The PDK used here is IHP SG13G2 with a modified .lib file: the timing, capacitance and power values were changed, while the .lef, .gds and wire RC files are unchanged. All results below are for the modified .lib, and differ from what the original PDK gives.

[src/rtl/paddle_ctrl.sv]
// Pong player paddle: synchronises and debounces two buttons against the game tick,
// steps the paddle on press and auto-repeats while held, and flags ball/paddle overlap.
module paddle_ctrl #(
  parameter int unsigned DEBOUNCE_TICKS = 8,
  parameter int unsigned REPEAT_TICKS   = 50,
  parameter int unsigned PADDLE_LEN     = 4,
  parameter int unsigned START_POS      = 6
) (
  input  logic       clk,
  input  logic       reset,
  input  logic       tick,
  input  logic       btn_up,
  input  logic       btn_down,
  input  logic [3:0] ball_y,
  output logic [3:0] pos,
  output logic       moved,
  output logic       hit
);

  localparam logic [7:0] DB_N    = 8'(DEBOUNCE_TICKS);
  localparam logic [7:0] REP_N   = 8'(REPEAT_TICKS);
  localparam logic [3:0] MAX_POS = 4'(16 - PADDLE_LEN);
  localparam logic [3:0] RST_POS = 4'(START_POS);
  localparam logic [4:0] LEN_M1  = 5'(PADDLE_LEN - 1);

  typedef enum logic [1:0] {IDLE, HELD_UP, HELD_DOWN} state_t;

  // Index 0 = up button, index 1 = down button.
  logic [1:0]      raw;
  logic [1:0]      s1_q, s2_q;
  logic [1:0]      deb_q, deb_d, deb_prev_q;
  logic [1:0][7:0] cnt_q, cnt_d;

  state_t     state_q, state_d;
  logic [7:0] rep_q, rep_d;
  logic [3:0] pos_q, pos_d;
  logic       moved_q, moved_d;
  logic       hit_q, hit_d;

  logic       up_deb, dn_deb, up_rise, dn_rise;
  logic       step_up, step_dn;
  logic [4:0] pos_ext, ball_ext;

  assign raw = {btn_down, btn_up};

  always_comb begin
    deb_d = deb_q;
    cnt_d = cnt_q;
    for (int unsigned i = 0; i < 2; i++) begin
      if (s2_q[i] == deb_q[i]) begin
        cnt_d[i] = '0;
      end else if (tick) begin
        if (cnt_q[i] + 8'd1 == DB_N) begin
          deb_d[i] = ~deb_q[i];
          cnt_d[i] = '0;
        end else begin
          cnt_d[i] = cnt_q[i] + 8'd1;
        end
      end
    end
  end

  assign up_deb  = deb_q[0];
  assign dn_deb  = deb_q[1];
  assign up_rise = deb_q[0] & ~deb_prev_q[0];
  assign dn_rise = deb_q[1] & ~deb_prev_q[1];

  always_comb begin
    state_d = state_q;
    rep_d   = rep_q;
    pos_d   = pos_q;
    moved_d = 1'b0;
    step_up = 1'b0;
    step_dn = 1'b0;
    case (state_q)
      IDLE: begin
        if (up_rise && !dn_deb) begin
          step_up = 1'b1;
          state_d = HELD_UP;
          rep_d   = '0;
        end else if (dn_rise && !up_deb) begin
          step_dn = 1'b1;
          state_d = HELD_DOWN;
          rep_d   = '0;
        end
      end
      HELD_UP: begin
        if (!up_deb || dn_deb) begin
          state_d = IDLE;
          rep_d   = '0;
        end else if (tick) begin
          if (rep_q + 8'd1 == REP_N) begin
            step_up = 1'b1;
            rep_d   = '0;
          end else begin
            rep_d = rep_q + 8'd1;
          end
        end
      end
      HELD_DOWN: begin
        if (!dn_deb || up_deb) begin
          state_d = IDLE;
          rep_d   = '0;
        end else if (tick) begin
          if (rep_q + 8'd1 == REP_N) begin
            step_dn = 1'b1;
            rep_d   = '0;
          end else begin
            rep_d = rep_q + 8'd1;
          end
        end
      end
      default: begin
        state_d = IDLE;
        rep_d   = '0;
      end
    endcase
    // Saturating steps: a blocked step leaves pos alone and raises no moved pulse.
    if (step_up && pos_q != 4'd0) begin
      pos_d   = pos_q - 4'd1;
      moved_d = 1'b1;
    end
    if (step_dn && pos_q != MAX_POS) begin
      pos_d   = pos_q + 4'd1;
      moved_d = 1'b1;
    end
  end

  assign pos_ext  = {1'b0, pos_q};
  assign ball_ext = {1'b0, ball_y};
  assign hit_d    = (ball_ext >= pos_ext) && (ball_ext <= pos_ext + LEN_M1);

  always_ff @(posedge clk) begin
    if (!reset) begin
      s1_q       <= '0;
      s2_q       <= '0;
      deb_q      <= '0;
      deb_prev_q <= '0;
      cnt_q      <= '0;
      state_q    <= IDLE;
      rep_q      <= '0;
      pos_q      <= RST_POS;
      moved_q    <= 1'b0;
      hit_q      <= 1'b0;
    end else begin
      s1_q       <= raw;
      s2_q       <= s1_q;
      deb_q      <= deb_d;
      deb_prev_q <= deb_q;
      cnt_q      <= cnt_d;
      state_q    <= state_d;
      rep_q      <= rep_d;
      pos_q      <= pos_d;
      moved_q    <= moved_d;
      hit_q      <= hit_d;
    end
  end

  assign pos   = pos_q;
  assign moved = moved_q;
  assign hit   = hit_q;

endmodule

[config.mk]
export PLATFORM = ihp-sg13g2
export DESIGN_NAME = paddle_ctrl
export DESIGN_NICKNAME = d
export VERILOG_FILES = /design/src/rtl/paddle_ctrl.sv
export SDC_FILE = /design/constraint.sdc
export NUM_CORES = 1
export LEC_CHECK = 0
export BUFFER_PORTS_ARGS = -buffer_cell sg13g2_buf_1
export CELL_PAD_IN_SITES_DETAIL_PLACEMENT = 0
export CELL_PAD_IN_SITES_GLOBAL_PLACEMENT = 1
export CORE_MARGIN = 18
export CORE_UTILIZATION = 35
export DETAILED_ROUTE_END_ITERATION = 12
export LIB_FILES = /design/modified/sg13g2_stdcell_typ_1p20V_25C.lib
export PLACE_DENSITY_LB_ADDON = 0.12
export SLEW_MARGIN = 30
export SYNTH_ARGS = -nofsm -noshare
export SYNTH_HDL_FRONTEND = slang
export SYNTH_SLANG_ARGS = --single-unit
[constraint.sdc]
create_clock -name clk -period 1.7 [get_ports clk]
set_input_delay 0.17 -clock clk [delete_from_list [all_inputs] [get_ports clk]]
set_output_delay 0.17 -clock clk [all_outputs]
set_load 0.1 [all_outputs]
[ihp-sg13g2_excerpts/config.mk]
# Some lines of ihp-sg13g2/config.mk
# A value set with ?= is a default, which the design's own settings replace.
export DONT_USE_CELLS += \
sg13g2_lgcp_1 \
sg13g2_sighold \
sg13g2_slgcp_1 \
sg13g2_dfrbp_2
export IO_PLACER_V ?= Metal2
export IO_PLACER_H ?= Metal3
export CORE_MARGIN ?= 17.5
export PLACE_DENSITY ?= 0.65
export MIN_ROUTING_LAYER    ?= Metal2
export MAX_ROUTING_LAYER    ?= Metal5
[ihp-sg13g2_excerpts/tech.lef]
# Some lines of ihp-sg13g2/lef/sg13g2_tech.lef
LAYER Metal2
  TYPE ROUTING ;
  DIRECTION VERTICAL ;
  PITCH 0.48 ;
  WIDTH 0.20 ;
END Metal2
LAYER Metal3
  TYPE ROUTING ;
  DIRECTION HORIZONTAL ;
  PITCH 0.42 ;
  WIDTH 0.20 ;
END Metal3
LAYER Metal4
  TYPE ROUTING ;
  DIRECTION VERTICAL ;
  PITCH 0.48 ;
  WIDTH 0.20 ;
END Metal4
LAYER Metal5
  TYPE ROUTING ;
  DIRECTION HORIZONTAL ;
  PITCH 0.42 ;
  WIDTH 0.20 ;
END Metal5
# Some lines of ihp-sg13g2/lef/sg13g2_stdcell.lef
SITE CoreSite
  CLASS CORE ;
  SIZE 0.48 BY 3.78 ;
END CoreSite
[ihp-sg13g2_excerpts/setRC.tcl]
# Some lines of ihp-sg13g2/setRC.tcl
# Resistance in kohm and capacitance in pF, per um of wire. Final timing uses extracted values instead.
set_layer_rc -layer Metal2 -resistance 2.53519E-03 -capacitance 1.69121E-04
set_layer_rc -layer Metal3 -resistance 1.54329E-03 -capacitance 1.82832E-04
set_layer_rc -layer Metal4 -resistance 6.31424E-04 -capacitance 1.66454E-04
set_layer_rc -layer Metal5 -resistance 6.84051E-04 -capacitance 8.57431E-05
set_wire_rc -signal -resistance 2.07259E-03 -capacitance 1.73072E-04
set_wire_rc -clock -resistance 2.48603E-03 -capacitance 1.44812E-04
[ihp-sg13g2_excerpts/modified/cells.lib]
/* Modified .lib (not the original IHP SG13G2 values) */
/* An excerpt, not the whole library; the values are the modified ones that the flow read. It holds,
   for a selection of cell families, the type with the most total area after synthesis of run 1.
   Some cells of the worst setup path after layout of run 1 are included. Delay tables are given for
   some arcs of that path, cut to the rows and columns near its slews and loads. Where several
   tables fit an arc's edges, the slowest sets its delay; tables that set no delay on this path are
   left out. The other tables are samples, cut to their first index points. Everything else is left
   out. */
/* /design/modified/sg13g2_stdcell_typ_1p20V_25C.lib (modified) */
library (sg13g2_stdcell_typ_1p20V_25C) {
  delay_model : table_lookup;
  capacitive_load_unit (1,pf);
  leakage_power_unit : "1pW";
  time_unit : "1ns";
  voltage_unit : "1V";
  input_threshold_pct_fall : 50;
  input_threshold_pct_rise : 50;
  nom_voltage : 1.2;
  output_threshold_pct_fall : 50;
  output_threshold_pct_rise : 50;
  slew_lower_threshold_pct_fall : 20;
  slew_lower_threshold_pct_rise : 20;
  slew_upper_threshold_pct_fall : 80;
  slew_upper_threshold_pct_rise : 80;
  power_lut_template (POWER_7x7ds1) {
    variable_1 : input_transition_time;
    variable_2 : total_output_net_capacitance;
  }
  lu_table_template (TIMING_DELAY_7x7ds1) {
    variable_1 : input_net_transition;
    variable_2 : total_output_net_capacitance;
  }
  power_lut_template (passive_POWER_7x1ds1) {
    variable_1 : input_transition_time;
  }
  cell (sg13g2_a21oi_1) {
    area : 9.072;
    cell_leakage_power : 115.622;
    pin (Y) {
      direction : "output";
      function : "!((A1*A2)+B1)";
      max_capacitance : 0.3;
      timing () {
        related_pin : "A1";
        timing_sense : negative_unate;
        timing_type : combinational;
        cell_fall (TIMING_DELAY_7x7ds1) {
          index_1 ("0.0186, 0.0966, 0.174");
          index_2 ("0.001, 0.0234, 0.039");
          values ( \
            "0.0698923, 0.23767, 0.350996", \
            "0.12148, 0.312028, 0.426377", \
            "0.153753, 0.377428, 0.498138" \
          );
        }
      }
    }
    pin (A1) {
      direction : "input";
      capacitance : 0.00253169;
    }
    pin (A2) {
      direction : "input";
      capacitance : 0.00256157;
    }
    pin (B1) {
      direction : "input";
      capacitance : 0.00241776;
    }
  }
  cell (sg13g2_a22oi_1) {
    area : 10.8486;
    pin (Y) {
      direction : "output";
      function : "!((A1*A2)+(B1*B2))";
      max_capacitance : 0.3;
      timing () {
        related_pin : "A1";
        timing_sense : negative_unate;
        timing_type : combinational;
        when : "(A2 * B1)";
        cell_fall (TIMING_DELAY_7x7ds1) {
          index_1 ("0.0966, 0.174");
          index_2 ("0.001, 0.0234");
          values ( \
            "0.134673, 0.321625", \
            "0.170746, 0.387841" \
          );
        }
      }
    }
    pin (A1) {
      direction : "input";
      capacitance : 0.00260703;
    }
    pin (A2) {
      direction : "input";
      capacitance : 0.00260038;
    }
    pin (B1) {
      direction : "input";
      capacitance : 0.00255181;
    }
    pin (B2) {
      direction : "input";
      capacitance : 0.00253293;
    }
  }
  cell (sg13g2_and2_1) {
    area : 9.072;
    cell_leakage_power : 121.097;
    pin (X) {
      direction : "output";
      function : "(A*B)";
      max_capacitance : 0.3;
      timing () {
        related_pin : "A";
        timing_sense : positive_unate;
        timing_type : combinational;
        cell_rise (TIMING_DELAY_7x7ds1) {
          index_1 ("0.0186, 0.0966, 0.174");
          index_2 ("0.001, 0.0234");
          values ( \
            "0.0901646, 0.183712", \
            "0.133943, 0.228813", \
            "0.162671, 0.258665" \
          );
        }
      }
    }
    pin (A) {
      direction : "input";
      capacitance : 0.00279682;
    }
    pin (B) {
      direction : "input";
      capacitance : 0.00278973;
    }
  }
  cell (sg13g2_buf_8) {
    area : 23.5872;
    cell_leakage_power : 893.57;
    pin (X) {
      direction : "output";
      function : "A";
      max_capacitance : 2.4;
      timing () {
        related_pin : "A";
        timing_sense : positive_unate;
        timing_type : combinational;
        cell_rise (TIMING_DELAY_7x7ds1) {
          index_1 ("0.0186, 0.0966, 0.174");
          index_2 ("0.001, 0.1872");
          values ( \
            "0.0865991, 0.199502", \
            "0.145202, 0.259927", \
            "0.183328, 0.301097" \
          );
        }
      }
    }
    pin (A) {
      direction : "input";
      capacitance : 0.00745223;
    }
  }
  cell (sg13g2_dfrbpq_1) {
    area : 48.9888;
    cell_leakage_power : 474.78;
    pin (Q) {
      direction : "output";
      function : "IQ";
      max_capacitance : 0.3;
      timing () {
        related_pin : "CLK";
        timing_sense : non_unate;
        timing_type : rising_edge;
        cell_fall (TIMING_DELAY_7x7ds1) {
          index_1 ("0.0186, 0.0966");
          index_2 ("0.001, 0.0234");
          values ( \
            "0.191313, 0.259306", \
            "0.237949, 0.306098" \
          );
        }
      }
    }
    pin (CLK) {
      direction : "input";
      capacitance : 0.00285277;
      internal_power () {
        rise_power (passive_POWER_7x1ds1) {
          index_1 ("0.0186, 0.0966");
          values ( \
            "0.0086165, 0.00831519" \
          );
        }
      }
    }
    pin (D) {
      direction : "input";
      capacitance : 0.00146221;
    }
    pin (RESET_B) {
      direction : "input";
      capacitance : 0.00523926;
    }
    ff (IQ,IQN) {
      clear : "RESET_B'";
      clocked_on : "CLK";
      next_state : "D";
    }
  }
  cell (sg13g2_inv_1) {
    area : 5.4432;
    cell_leakage_power : 109.626;
    pin (Y) {
      direction : "output";
      function : "!(A)";
      max_capacitance : 0.3;
      timing () {
        related_pin : "A";
        timing_sense : negative_unate;
        timing_type : combinational;
        cell_rise (TIMING_DELAY_7x7ds1) {
          index_1 ("0.0186, 0.0966, 0.174");
          index_2 ("0.001, 0.0234");
          values ( \
            "0.0326979, 0.134986", \
            "0.0633351, 0.202533", \
            "0.0786403, 0.256038" \
          );
        }
      }
    }
    pin (A) {
      direction : "input";
      capacitance : 0.00306817;
    }
  }
  cell (sg13g2_mux2_1) {
    area : 18.144;
    cell_leakage_power : 472.971;
    pin (X) {
      direction : "output";
      function : "(!S*A0)+(S*A1)";
      max_capacitance : 0.3;
      timing () {
        related_pin : "A0";
        timing_sense : positive_unate;
        timing_type : combinational;
        cell_rise (TIMING_DELAY_7x7ds1) {
          index_1 ("0.0186, 0.0966, 0.174");
          index_2 ("0.001, 0.0234, 0.039");
          values ( \
            "0.114311, 0.216491, 0.280719", \
            "0.165695, 0.268357, 0.332724", \
            "0.200662, 0.304616, 0.36919" \
          );
        }
      }
    }
    pin (A0) {
      direction : "input";
      capacitance : 0.00291958;
    }
    pin (A1) {
      direction : "input";
      capacitance : 0.00302884;
    }
    pin (S) {
      direction : "input";
      capacitance : 0.00530283;
    }
  }
  cell (sg13g2_nand3_1) {
    area : 9.072;
    cell_leakage_power : 84.5693;
    pin (Y) {
      direction : "output";
      function : "!(A*B*C)";
      max_capacitance : 0.3;
      timing () {
        related_pin : "A";
        timing_sense : negative_unate;
        timing_type : combinational;
        cell_rise (TIMING_DELAY_7x7ds1) {
          index_1 ("0.0186, 0.0966, 0.174");
          index_2 ("0.001, 0.0234");
          values ( \
            "0.0458573, 0.160003", \
            "0.0882366, 0.236939", \
            "0.109266, 0.298076" \
          );
        }
      }
    }
    pin (A) {
      direction : "input";
      capacitance : 0.00311015;
    }
    pin (B) {
      direction : "input";
      capacitance : 0.00325025;
    }
    pin (C) {
      direction : "input";
      capacitance : 0.0032175;
    }
  }
  cell (sg13g2_nor2_1) {
    area : 7.2576;
    cell_leakage_power : 87.8989;
    pin (Y) {
      direction : "output";
      function : "!(A+B)";
      max_capacitance : 0.3;
      internal_power () {
        related_pin : "B";
        rise_power (POWER_7x7ds1) {
          index_1 ("0.0186, 0.0966, 0.174");
          index_2 ("0.001, 0.0234");
          values ( \
            "0.00214703, 0.00254861", \
            "0.00206685, 0.00230515", \
            "0.00221496, 0.00228389" \
          );
        }
      }
    }
    pin (A) {
      direction : "input";
      capacitance : 0.00285824;
    }
    pin (B) {
      direction : "input";
      capacitance : 0.00274392;
    }
  }
  cell (sg13g2_nor3_2) {
    area : 16.3296;
    pin (Y) {
      direction : "output";
      function : "!(A+B+C)";
      max_capacitance : 0.6;
      timing () {
        related_pin : "C";
        timing_sense : negative_unate;
        timing_type : combinational;
        cell_rise (TIMING_DELAY_7x7ds1) {
          index_1 ("0.0966, 0.174, 0.3294");
          index_2 ("0.001, 0.0468, 0.078");
          values ( \
            "0.0903856, 0.367691, 0.547026", \
            "0.108928, 0.407482, 0.586743", \
            "0.134404, 0.48465, 0.669351" \
          );
        }
      }
    }
    pin (A) {
      direction : "input";
      capacitance : 0.00541411;
    }
    pin (B) {
      direction : "input";
      capacitance : 0.00540669;
    }
    pin (C) {
      direction : "input";
      capacitance : 0.00523754;
    }
  }
  cell (sg13g2_o21ai_1) {
    area : 9.072;
    cell_leakage_power : 176.03;
    pin (Y) {
      direction : "output";
      function : "!((A1+A2)*B1)";
      max_capacitance : 0.3;
      timing () {
        related_pin : "A1";
        timing_sense : negative_unate;
        timing_type : combinational;
        cell_rise (TIMING_DELAY_7x7ds1) {
          index_1 ("0.0186, 0.0966");
          index_2 ("0.001, 0.0234, 0.039");
          values ( \
            "0.0802098, 0.268352, 0.397181", \
            "0.114418, 0.307238, 0.436406" \
          );
        }
      }
    }
    pin (A1) {
      direction : "input";
      capacitance : 0.00279839;
    }
    pin (A2) {
      direction : "input";
      capacitance : 0.0027727;
    }
    pin (B1) {
      direction : "input";
      capacitance : 0.00266399;
    }
  }
  cell (sg13g2_or2_1) {
    area : 9.072;
    cell_leakage_power : 201.066;
    pin (X) {
      direction : "output";
      function : "(A+B)";
      max_capacitance : 0.3;
    }
    pin (A) {
      direction : "input";
      capacitance : 0.00241938;
    }
    pin (B) {
      direction : "input";
      capacitance : 0.00225118;
    }
  }
  cell (sg13g2_or4_1) {
    area : 14.5152;
    pin (X) {
      direction : "output";
      function : "(A+B+C+D)";
      max_capacitance : 0.3;
      timing () {
        related_pin : "A";
        timing_sense : positive_unate;
        timing_type : combinational;
        cell_fall (TIMING_DELAY_7x7ds1) {
          index_1 ("0.0186, 0.0966, 0.174");
          index_2 ("0.001, 0.0234");
          values ( \
            "0.335385, 0.491926", \
            "0.382518, 0.539021", \
            "0.416518, 0.574148" \
          );
        }
      }
      timing () {
        related_pin : "D";
        timing_sense : positive_unate;
        timing_type : combinational;
        cell_fall (TIMING_DELAY_7x7ds1) {
          index_1 ("0.174, 0.3294, 0.6408");
          index_2 ("0.001, 0.0234, 0.039");
          values ( \
            "0.342986, 0.500441, 0.575719", \
            "0.411781, 0.572065, 0.64786", \
            "0.512064, 0.679988, 0.75634" \
          );
        }
      }
    }
    pin (A) {
      direction : "input";
      capacitance : 0.00253609;
    }
    pin (B) {
      direction : "input";
      capacitance : 0.00244721;
    }
    pin (C) {
      direction : "input";
      capacitance : 0.0024151;
    }
    pin (D) {
      direction : "input";
      capacitance : 0.00233464;
    }
  }
  cell (sg13g2_tiehi) {
    area : 7.2576;
    cell_leakage_power : 77.2279;
    pin (L_HI) {
      direction : "output";
      function : "1";
    }
  }
  cell (sg13g2_xnor2_1) {
    area : 14.5152;
    cell_leakage_power : 249.302;
    pin (Y) {
      direction : "output";
      function : "!(A^B)";
      max_capacitance : 0.3;
      timing () {
        related_pin : "A";
        timing_sense : non_unate;
        timing_type : combinational;
        cell_rise (TIMING_DELAY_7x7ds1) {
          index_1 ("0.0186, 0.0966");
          index_2 ("0.001, 0.0234");
          values ( \
            "0.08377, 0.287079", \
            "0.126184, 0.336618" \
          );
        }
      }
      internal_power () {
        related_pin : "B";
        rise_power (POWER_7x7ds1) {
          index_1 ("0.0186, 0.0966, 0.174");
          index_2 ("0.001, 0.0234, 0.039");
          values ( \
            "0.00628418, 0.00625806, 0.00611549", \
            "0.0060178, 0.00614234, 0.00611208", \
            "0.00602221, 0.00615336, 0.00610992" \
          );
        }
      }
    }
    pin (A) {
      direction : "input";
      capacitance : 0.00444121;
    }
    pin (B) {
      direction : "input";
      capacitance : 0.00401976;
    }
  }
}
The following results are with the modified .lib, not the original.
; ---- Word-level counts from Yosys, hierarchy flattened
; Index checks and enable logic that the tools add are counted.
[op_classes]
add_sub_neg = 6
magnitude_cmp = 2
n_eq_ne = 11
mux = 27
bitwise = 9
n_reduce_logical = 17
[op_table]
columns = op, n
row1 = 8-bit two-way mux, 8
row2 = 8-bit by 1-bit adder with 8-bit output (second input constant), 3
row3 = 8-bit one-hot mux with 3 select lines, 1
row4 = 8-bit by 4-bit equality test with 1-bit output (second input constant), 2
row5 = 1-bit two-way mux, 9
row6 = 3-bit AND reduction, 3
row7 = 8-bit by 6-bit equality test with 1-bit output (second input constant), 1
row8 = 2-bit two-way mux, 4
row9 = 4-bit two-way mux, 2
row10 = 1-bit inverter, 7
row11 = 2-bit one-hot mux with 3 select lines, 1
row12 = 4-bit by 2-bit adder with 5-bit output (second input constant), 1
row13 = 4-bit by 5-bit <= comparator with 1-bit output, 1
row14 = 1-bit logical AND, 5
row15 = 4-bit by 1-bit adder with 4-bit output (second input constant), 1
row16 = 4-bit >= comparator, 1
row17 = 2-bit inequality test (second input constant), 2
row18 = 4-bit inequality test (second input constant), 1
row19 = 1-bit one-hot mux with 2 select lines, 2
row20 = 4-bit nonzero test, 1
row21 = 2-bit OR reduction, 2
row22 = 4-bit by 1-bit subtractor with 4-bit output (second input constant), 1
row23 = 3-bit inequality test (second input constant), 1
row24 = 1-bit AND, 2
row25 = other kinds (7), 10
[word_totals]
ff_bits = 40
input_bits = 9
output_inout_bits = 6
word_cells = 84

; ---- Logic depth before layout (Yosys ltp)
; Gate-level depths: netlist of run 1.
[depth]
word_depth = 9
mapped_depth = 8
ltp_nobuf = 6

; ---- Least setup slack after synthesis of run 1
; OpenSTA, ideal clock, no wires.
[synth_timing]
path_type = flip-flop to flip-flop
startpoint = reg pos_q[1], in the netlist pos[1]
endpoint = reg pos_q[3], in the netlist pos[3]
setup_ps = 173
arrival_time_ps = 1700
t_required_ps = 1527
path_slack_ps = -173
path_stages_with_launch = 6
path_buffers = 1
synth_period_minus_slack_ps = 1873
cell_sequence = dfrbpq_1 > buf_4 > nand3_1 > nand2b_2 > or2_1 > a21oi_1
[synth_via]
elab_chain_len = 3
[synth_rtl]
columns = element, line
row1 = start: declaration, 36  ; logic [3:0] pos_q, pos_d;
row2 = start signal: assignment, 153  ; pos_q <= pos_d;
row3 = 4-bit by 1-bit subtractor with 4-bit output (tied with other cells), 120  ; pos_d = pos_q - 4'd1;
row4 = 4-bit two-way mux (tied with other cells), 119  ; if (step_up && pos_q != 4'd0) begin
row5 = 4-bit two-way mux or 2-bit nonzero test (tied branches), n/a
; Several ways; a longest one is shown, not always the timed one. The select of a mux whose other input is x is not followed.
; A chain may end at the register's enable or synchronous reset.

; ---- Final worst setup path of run 1
[layout_timing]
startpoint = reg rep_q[7]
endpoint = reg pos_q[3], in the netlist pos[3]
[layout_via]
elab_chain_len = 8
[layout_rtl]
columns = element, line
row1 = start: declaration, 35  ; logic [7:0] rep_q, rep_d;
row2 = start signal: assignment, 152  ; rep_q <= rep_d;
row3 = 8-bit by 1-bit adder with 8-bit output *, "92, 105"
row4 = 8-bit by 6-bit equality test with 1-bit output *, "92, 105"
row5 = 1-bit two-way mux *, "92, 105"
row6 = 1-bit two-way mux *, 104  ; end else if (tick) begin
row7 = 1-bit two-way mux (on tied branches), "101, 88"
row8 = 1-bit one-hot mux with 2 select lines, 75  ; case (state_q)
row9 = 1-bit logical AND (on tied branches), "123, 119"
row10 = 4-bit two-way mux or 2-bit nonzero test (tied branches), n/a
; Mark *: on every way between the ends. The rest lies on a longest branch, timed or not.

; ---- The excerpt's cells in the synthesized netlist of run 1
[synth_cells_by_type]
columns = cell, n, total_area_um2
row1 = dfrbpq_1, 40, 1959.6
row2 = nor2_1, 33, 239.5
row3 = xnor2_1, 16, 232.2
row4 = buf_8, 5, 117.9
row5 = a21oi_1, 12, 108.9
row6 = o21ai_1, 12, 108.9
row7 = nand3_1, 11, 99.8
row8 = inv_1, 15, 81.6
row9 = and2_1, 7, 63.5
row10 = mux2_1, 2, 36.3
row11 = or2_1, 4, 36.3
row12 = a22oi_1, 3, 32.5
row13 = or4_1, 2, 29.0
row14 = nor3_2, 1, 16.3
row15 = tiehi, 1, 7.3
row16 = types not in the excerpt (16), 66, 702.2
row17 = all cells, 230, 3871.8

; ---- Cell delays on the worst setup path of the routed design of run 1
; Extracted parasitics: loads include the wires, and delays are computed at the effective capacitance, not at the whole load.
[layout_launch]
path_type = flip-flop to flip-flop
launch_clk_at_ns = 0.3799
[layout_path_arcs]
columns = cell, pins, edge_in_out, wire_delay_in_ns, in_slew_ns, fanout, load_cap_pF, cell_delay_ns
row1 = dfrbpq_1, CLK->Q, rise->fall, 0.0000, 0.0726, 2, 0.0066, 0.2406
row2 = or4_1, A->X, fall->fall, 0.0000, 0.0366, 2, 0.0095, 0.4058
row3 = nor3_2, C->Y, fall->rise, 0.0000, 0.1099, 2, 0.0097, 0.1469
row4 = a22oi_1, A1->Y, rise->fall, 0.0002, 0.1503, 4, 0.0206, 0.3416
row5 = or4_1, D->X, fall->fall, 0.0003, 0.2768, 1, 0.0050, 0.4167
row6 = nand3_1, A->Y, fall->rise, 0.0000, 0.0925, 1, 0.0034, 0.1018
row7 = a21oi_1, A1->Y, rise->fall, 0.0000, 0.0971, 1, 0.0023, 0.1328
[layout_capture]
arrival_time_ns = 2.1666
t_required_ns = 1.8954
path_slack_ns = -0.2712

The following results are with the modified .lib, not the original.
==> results of run 1 <==
[cell usage in the layout, fill, tap and decap left out, types with 4 or more instances in the layout]
| cell type | n |
|---|---|
| buf_1 | 68 |
| tiehi | 40 |
| dfrbpq_1 | 32 |
| nor2_1 | 29 |
| xnor2_1 | 16 |
| inv_1 | 14 |
| buf_2 | 14 |
| o21ai_1 | 12 |
| nand3_1 | 11 |
| nand2_1 | 10 |
| xor2_1 | 9 |
| buf_4 | 9 |
| dfrbpq_2 | 8 |
| nor2b_1 | 7 |
| a21oi_2 | 7 |
| and2_1 | 7 |
| and3_1 | 5 |
| nand2b_1 | 5 |
| nor3_1 | 5 |
| a21oi_1 | 5 |
| or2_1 | 4 |
| nor3_2 | 4 |
| nor2_2 | 4 |
| nor4_1 | 4 |
[report_power, final]
part,internal [mW],switching (mW)
Combinational,0.0164,0.0315
Sequential,0.983,0.00137
Clock,0.209,0.227
[flip-flops by register name, summed over array words and instances, names as in the netlist]
name and count:
deb_q 2, s2_q 2, state_q 2, moved 1, deb_prev_q 2, cnt_q 16
hit 1, pos 4, rep_q 8, s1_q 2
[cell type report]
| class | count | area [um^2] | share of cell area, % |
|---|---|---|---|
| Clock buffer | 15 | 174 | 3.52 |
| Multi-Input combinational cell | 165 | 1770 | 35.8 |
| Inverter | 15 | 83.5 | 1.69 |
| Timing Repair Buffer | 80 | 657 | 13.3 |
| Sequential cell | 40 | 1970 | 39.9 |
| Tie cell | 40 | 290 | 5.86 |
[metrics by stage]
stage	util [%]	cells
final	46.4	355
after global routing	46.4	355
after CTS	44.7	348
after detailed placement	42.0	326
after global placement	42.0	326
after floorplan	-	269
[how the worst max path moves through the flow]
| stage | startpoint | end | slack (ps) |
|---|---|---|---|
| final | rep_q[7] | pos[3] | -270 |
| after global routing | rep_q[7] | pos[1] | -420 |
| after CTS | rep_q[7] | pos[3] | -250 |
| after detailed placement | tick | pos[1] | -270 |
| after global placement | tick | pos[1] | -190 |
| after floorplan | rep_q[3] | pos[3] | -90 |
[cell families after synthesis]
family                 after synthesis  synth area share [%]
AND/OR/NAND/NOR                    109                  25.4
buffers and inverters               24                  6.28
XOR/XNOR                            25                  9.37
other                                1                 0.187
flip-flops                          40                  50.6
multiplexers                         2                 0.937
AO/OA/AOI/OAI                       29                  7.17
[synth_stat cells]
cell type	instances
or4_2	1
dfrbpq_1	40
nor2_1	33
xnor2_1	16
nand2b_1	7
a22oi_1	3
nor4_1	6
a221oi_1	1
o21ai_1	12
and2_1	7
tiehi	1
nor2b_1	8
inv_1	15
or3_1	1
nor3_2	1
xor2_1	9
nand4_1	3
a21oi_1	12
or2_1	4
and3_1	5
nand2b_2	1
buf_8	5
buf_1	2
nand3_1	11
mux2_1	2
nor3_1	8
and4_1	1
nand2_1	10
buf_4	2
a21o_1	1
or4_1	2
[metal layers]
| layer | up-vias | share of wire, % | global-route usage (%) |
|---|---|---|---|
| Metal2 | 746 | 57 | 11.9 |
| Metal4 | 0 | 0.35 | 0 |
| Metal5 | - | 0 | 0 |
| Metal1 | 1007 | - | - |
| Metal3 | 7 | 42 | 7.54 |
[what timing repair did]
action	in CTS	in global routing
endpoints found under the hold margin	2	0
hold buffers	2	0
gates resized for setup	12	26
endpoints found under the setup margin	12	21
setup buffers	5	8
pin swaps	6	25
cloned	0	0
==> reports/summary.txt, run 1 <==
Result of the run: complete, but fails checks
Failing checks: negative setup slack
Achievable clock frequency: 507 MHz
Tapcell Cnt: 0
CP bufs+invs: 0
Num ports: 15
Number of flip-flops and latches in the synthesized netlist: 40
Worst Setup Slack, final: -271 ps
DIE WIDTH: 141 um
Synthesized instance count: 230
Final number of setup-violating endpoints: 6
Half-perimeter wire length after detailed placement: 4500 um
Port Buf Inserts: 14
Delay of the slowest critical-path stage: 420 ps
Power Dens Cells: 297 nW/um^2
Number of buffers between clock root and the deepest sink: 2
Min-delay worst type: in -> reg
Classification of the worst setup path: reg -> reg
Detailed router's first-iteration violation count: 80
Critical path depth in cells: 6
Starting density of the core: 36.3%
Area leader, netlist: dfrbpq_1
Leftover overflow at the end of global routing: 0
Maximum fanout along the worst path: 4
Fin nets: 360
CTS clk-pin slew, worst paths: 70 ps
Cell area after layout: 4950 um^2
Synth area leaders: dfrbpq_1, nor2_1, xnor2_1, xor2_1, buf_8
Number of cell instances on the worst register-to-register path: 6
Worst slack at placement: -273 ps
Pins over their fanout limit: 0
RePlAce Congestion: 0.459
Slew at the pin closest to its max-slew limit: 653 ps
Maximum vdd drop: 3560 uV
Clock latency of the later-clocked register in the worst-skew pair: 380 ps
Via count: 1,760
Type of origin of the critical path: flip-flop
Final period utilization: 116%
Worst path cell trace: or4_1 > nor3_2 > a22oi_1 > or4_1 > nand3_1 > a21oi_1
Data required time of the critical path: 1900 ps
Clock tree from TritonCTS: built
Die Ht: 141 um
Fill count: 671
Syn avg cell area: 16.8 um^2
Hold-critical path depth: 2
Shortest clock period the worst path allows after layout: 1970 ps
Slowest stage cell on the critical path: or4_1
Library cells used by synthesis: 31
Worst-case headroom to the max-slew limit: 73.9%
Pin count of the biggest net entering global routing: 9
CP dominant cell by count: or4_1
Worst-case register-to-register setup slack: -270 ps
Arrival time reported for the critical path endpoint: 2170 ps
Average vias per placed instance: 4.96
Count of maximum capacitance violations: 0
Clock Root Buffer: buf_4
Number of antenna repair diodes: 0
H-tree depth: 3
Share of post-route cells with drive strength above 1: 15.8%
Final Slew Violations: 0
Warning count from the yosys run: 1
Final hold slack: 200 ps
Overall routing resource usage: 4.73%
RSZ-0062 raised after global routing: true
Cell area after synthesis: 3870 um^2
Area added between synthesis and finish: 27.9%
Initial antenna violation count: 0
Via count of the first global-routing pass: 1,819
Worst Clk Skew: 4.04 ps
Worst R2R Start: rep_q[7]
Length of routed Metal4 wiring: 22 um
Register area share after synthesis: 50.6%
Area share of the largest cell type after synthesis: 50.6%
Hold path startpoint: reset
Residual antenna-violating net count after detailed routing: 0
Placed inst area: 4490 um^2
P_leak: 482 nW
Sum of internal, switching and leakage power: 1.47 mW
Area of the core: 10,700 um^2
First-pass GRT wire length: 10,400 um
Worst R2R End: pos[3]
Number of remaining DRC errors: 0
Number of sinks driven by the clock tree: 40
Number of detailed-routing iterations run before antenna repair: 4
DRT Metal2 WL: 3630 um
Worst hold path endpoint: s2_q[0]
DRT Wirelength: 6350 um
Fin. Hold Viols: 0
Post-Route Setup TNS: -1100 ps
Cts bufs inserted: 9
Kind of end point of the critical path: flip-flop
Total Die Area: 19,900 um^2
Cell family contributing the most delay on the critical path: simple AND/OR/NAND/NOR gates
Row count: 27
Average detailed-routed wire length per instance: 17.9 um
Metal3 wirelength from detailed routing: 2690 um
Note: power is estimated with default switching activity, not from simulation.
==> inputs of run 2 (changes only) <==
--- a/config.mk
+++ b/config.mk
@@ -13,6 +13,8 @@
 export DETAILED_ROUTE_END_ITERATION = 12
 export LIB_FILES = /design/modified/sg13g2_stdcell_typ_1p20V_25C.lib
 export PLACE_DENSITY_LB_ADDON = 0.12
+export RECOVER_POWER = 25
+export SKIP_CTS_REPAIR_TIMING = 1
 export SLEW_MARGIN = 30
 export SYNTH_ARGS = -nofsm -noshare
 export SYNTH_HDL_FRONTEND = slang
The following results are with the modified .lib, not the original.
==> reports/summary.txt, run 2 (synthesis results as in run 1) <==
Starting density of the core: 36.3%
Half-perimeter wire length after detailed placement: 4500 um
Fin nets: 357
Largest register FFs: 16
Count of maximum capacitance violations: 0
Min-delay worst type: in -> reg
Leftover overflow at the end of global routing: 0
Type of origin of the critical path: flip-flop
Count of non-filler cells in the finished layout: 352
Delay of the slowest critical-path stage: 400 ps
Average vias per placed instance: 4.97
Residual antenna-violating net count after detailed routing: 0
Clock Root Buffer: buf_4
Maximum fanout along the worst path: 3
Clk network pwr share: 29.8%
Fin. Hold Viols: 0
Worst-case register-to-register setup slack: -260 ps
Sw Share: 17.7%
First-pass GRT wire length: 10,300 um
Achievable clock frequency: 510 MHz
DRT Wirelength: 6180 um
CP bufs+invs: 2
Clock tree from TritonCTS: built
H-tree depth: 3
Slowest stage cell on the critical path: or4_1
DIE WIDTH: 141 um
Initial antenna violation count: 0
Worst path cell trace: or4_1 > nor3_2 > buf_2 > a21o_1 > buf_1 > nor2_1 > o21ai_1 > nand3_1
Number of detailed-routing iterations run before antenna repair: 4
Slew at the pin closest to its max-slew limit: 649 ps
Shortest clock period the worst path allows after layout: 1960 ps
Average detailed-routed wire length per instance: 17.6 um
Pin count of the biggest net entering global routing: 9
Switch Pwr: 0.261 mW
Tapcell Cnt: 0
Worst Setup Slack, final: -260 ps
CTS clk-pin slew, worst paths: 70 ps
RSZ-0062 raised after global routing: true
Sequential Power Share: 67.0%
Failing checks: negative setup slack
Classification of the worst setup path: reg -> reg
Cell family contributing the most delay on the critical path: simple AND/OR/NAND/NOR gates
Commonest non-fill, non-tap cells in the layout: buf_1, tiehi, dfrbpq_1
Total Die Area: 19,900 um^2
Detailed router's first-iteration violation count: 102
Worst-case headroom to the max-slew limit: 74.1%
Arrival time reported for the critical path endpoint: 2160 ps
Number of remaining DRC errors: 0
Via count of the first global-routing pass: 1,791
Register area: 1970 um^2
Power Dens Cells: 303 nW/um^2
Combinational share of power: 3.2%
Final Slew Violations: 0
Fill count: 678
Area of the core: 10,700 um^2
Internal power: 1.21 mW
Kind of end point of the critical path: flip-flop
Area added between synthesis and finish: 25.2%
Maximum vdd drop: 3560 uV
Number of antenna repair diodes: 0
Sum of internal, switching and leakage power: 1.47 mW
Result of the run: complete, but fails checks
P_leak: 488 nW
Most common cell after layout, fill and taps aside: buf_1
Cts bufs inserted: 9
Clock latency of the later-clocked register in the worst-skew pair: 380 ps
Row count: 27
Total area of multi-input combinational cells: 1710 um^2
Port Buf Inserts: 14
Data required time of the critical path: 1900 ps
Number of sinks driven by the clock tree: 40
Via count: 1,749
Pins over their fanout limit: 0
Final period utilization: 115%
Share of post-route cells with drive strength above 1: 11.9%
Total instance count after detailed placement: 326
Register with the most flip-flops: cnt_q
Worst Clk Skew: 6.24 ps
Overall routing resource usage: 4.68%
Num ports: 15
Number of buffers between clock root and the deepest sink: 2
Die Ht: 141 um
RePlAce Congestion: 0.459
Final number of setup-violating endpoints: 9
## run 2: cell count changes in the layout (fill, tap and decap cells not counted), moves of 2 or more
cell     before  now
buf_2        14   12
nor4_2        2    0
a21oi_1       5    9
a21oi_2       7    3
nor4_1        4    6
## run 2: path summary, 6_finish.rpt
check,startpoint,to,depth (start not counted)
hold reg to reg,s1_q[0],s2_q[0],1
setup / recovery,rep_q[7],pos[1],8
hold / removal,reset,s2_q[0],2
setup reg to reg,rep_q[7],pos[1],8
## run 2: area by class of cell
type,count,share of cell area (%)
Sequential cell,40,40.7
Multi-Input combinational cell,165,35.3
Timing Repair Buffer,77,12.7
Tie cell,40,5.99
Clock buffer,15,3.59
Inverter,15,1.68
## run 2: power by group through the flow
stage | Combinational (mW) | Clock (mW) | Sequential (mW)
finish | 0.0477 | 0.437 | 0.984
global route | 0.0551 | 0.505 | 0.981
CTS | 0.0437 | 0.460 | 0.982
detailed placement | 0.0436 | 0 | 1.00
global placement | 0.0431 | 0 | 1.00
floorplan | 0.0302 | 0 | 1.01
## run 2: through the flow
stage                     util [%]  setup TNS, ps  setup slack (ps)  hold WS (ps)  cell area (um^2)
after floorplan                  -           -187             -93.0           292              4160
after global placement        42.0          -1600              -187           325              4490
after detailed placement      42.0          -2140              -273           328              4490
after CTS                     43.6          -1610              -288         -13.9              4660
after global routing          45.4          -3150              -413           187              4850
final                         45.4          -1060              -260           196              4850
## run 2: worst reg2reg max path: cells and delay by family (launching register included)
family	cells	stage delay [ps]
buf+inv	2	360
simple gates	4	790
compound gates	2	400
flops	1	240
## run 2: routing by layer
metal	vias up	global-route usage, %	wire length (um)
Metal1	1000	-	-
Metal2	739	11.7	3460
Metal3	10	7.50	2680
Metal4	0	0	40
Metal5	-	0	0
==> inputs of run 3 (changes only) <==
==> constraint.sdc (replaced) <==
create_clock -name clk -period 2.5 [get_ports clk]
set_input_delay 0.25 -clock clk [delete_from_list [all_inputs] [get_ports clk]]
set_output_delay 0.25 -clock clk [all_outputs]
set_load 0.1 [all_outputs]
The following results are with the modified .lib, not the original.
==> reports/summary.txt, run 3 (synthesis results as in run 1) <==
First-pass GRT wire length: 8990 um
H-tree depth: 3
Switch Pwr: 0.162 mW
Result of the run: finished clean
Starting density of the core: 36.3%
Worst R2R End: pos[3]
Worst R2R Start: rep_q[1]
Final number of setup-violating endpoints: 0
Worst-case register-to-register setup slack: 270 ps
Clock Root Buffer: buf_4
Arrival time reported for the critical path endpoint: 2420 ps
Area of the core: 10,700 um^2
Data required time of the critical path: 2690 ps
Half-perimeter wire length after detailed placement: 4020 um
Final period utilization: 89.1%
Sequential Power Share: 69.9%
RePlAce Congestion: 0.463
Leftover overflow at the end of global routing: 0
CTS clk-pin slew, worst paths: 70 ps
Register with the most flip-flops: cnt_q
Residual antenna-violating net count after detailed routing: 0
Total Die Area: 19,900 um^2
Worst Setup Slack, final: 274 ps
Area added between synthesis and finish: 10.8%
Internal power: 0.795 mW
Pins over their fanout limit: 0
Port Buf Inserts: 14
Initial antenna violation count: 0
Type of origin of the critical path: flip-flop
RSZ-0062 raised after global routing: false
Tapcell Cnt: 0
Slew at the pin closest to its max-slew limit: 660 ps
Cts bufs inserted: 9
Clk network pwr share: 27.1%
Clock latency of the later-clocked register in the worst-skew pair: 370 ps
Share of post-route cells with drive strength above 1: 4.11%
P_leak: 530 nW
Power Dens Cells: 223 nW/um^2
Maximum fanout along the worst path: 6
Largest register FFs: 16
Number of buffers between clock root and the deepest sink: 2
Fill count: 689
Post-Route Setup TNS: 0 ps
Launching element of the worst setup path: rep_q[1]
Final Slew Violations: 0
Overall routing resource usage: 4.12%
Number of cell instances on the worst register-to-register path: 6
Via count: 1,579
Average vias per placed instance: 5.41
Number of antenna repair diodes: 0
Clock tree from TritonCTS: built
DIE WIDTH: 141 um
Maximum vdd drop: 1040 uV
Crit path to: pos[3]
Detailed router's first-iteration violation count: 76
Worst-case headroom to the max-slew limit: 73.7%
Commonest non-fill, non-tap cells in the layout: dfrbpq_1, tiehi, nor2_1
Fin. Hold Viols: 0
Placed inst area: 4160 um^2
Sw Share: 16.9%
Classification of the worst setup path: reg -> reg
Via count of the first global-routing pass: 1,573
Average detailed-routed wire length per instance: 18.5 um
Number of remaining DRC errors: 0
Pin count of the biggest net entering global routing: 9
Die Ht: 141 um
Count of maximum capacitance violations: 0
Min-delay worst type: in -> reg
Number of sinks driven by the clock tree: 40
Worst Clk Skew: 9.06 ps
DRT Wirelength: 5410 um
Fin nets: 303
Row count: 27
Combinational share of power: 2.9%
Cell area after layout: 4290 um^2
Shortest clock period the worst path allows after layout: 2230 ps
Num ports: 15
Worst slack at placement: 286 ps
Achievable clock frequency: 449 MHz
Number of detailed-routing iterations run before antenna repair: 4
Kind of end point of the critical path: flip-flop
==> run 3: changes by cell type in the layout (fill, tap and decap cells not counted), sizes merged <==
cell / previous run / this run
dlygate4sd3: 2 / 0
buf: 90 / 32
==> run 3: worst min path at each step <==
| stage | startpoint | to | slack, ps | depth (start not counted) |
|---|---|---|---|---|
| after CTS | btn_down | s1_q[1] | 80 | 2 |
| after floorplan | s1_q[0] | s2_q[0] | 320 | 1 |
| after global placement | s1_q[0] | s2_q[0] | 330 | 1 |
| after detailed placement | s1_q[0] | s2_q[0] | 330 | 1 |
| after global routing | btn_up | s1_q[0] | 70 | 2 |
| final | btn_down | s1_q[1] | 90 | 2 |
==> run 3: power by group through the flow <==
stage / Combinational [mW] / Clock [mW] / Sequential (mW)
final: 0.0281 / 0.260 / 0.669
after global routing: 0.0328 / 0.302 / 0.667
after CTS: 0.0282 / 0.275 / 0.669
after detailed placement: 0.0281 / 0 / 0.683
after global placement: 0.0282 / 0 / 0.683
after floorplan: 0.0205 / 0 / 0.685
==> run 3: stage by stage <==
step | hold slack (ps) | power [mW] | cells | util, %
detailed placement | 334 | 0.711 | 283 | 39.0
global route | 69.9 | 1.00 | 292 | 40.2
floorplan | 323 | 0.706 | 269 | -
finish | 91.3 | 0.957 | 292 | 40.2
global placement | 328 | 0.711 | 283 | 39.0
CTS | 76.1 | 0.972 | 292 | 40.2
==> run 3: area by class of cell <==
type,instances,area (um^2),area share (%)
multi-input combinational,165,1660,38.7
tie,40,290,6.77
clock buffer,9,131,3.04
inverter,15,81.6,1.90
timing repair buffer,23,167,3.89
sequential,40,1960,45.7
==> run 3: routing by layer <==
| layer | GRT usage, % | wire length (um) | up-vias |
|---|---|---|---|
| Metal1 | - | - | 888 |
| Metal2 | 10.4 | 2970 | 675 |
| Metal3 | 6.53 | 2370 | 16 |
| Metal4 | 0 | 80 | 0 |
| Metal5 | 0 | 0 | - |
==> run 3: worst max-delay path: stages (launching register included) <==
cell and delay [ps]:
dfrbpq_1 270, or4_1 450, nor3_2 220, a22oi_1 420, or4_1 430, nand3_1 110, a21oi_1 150
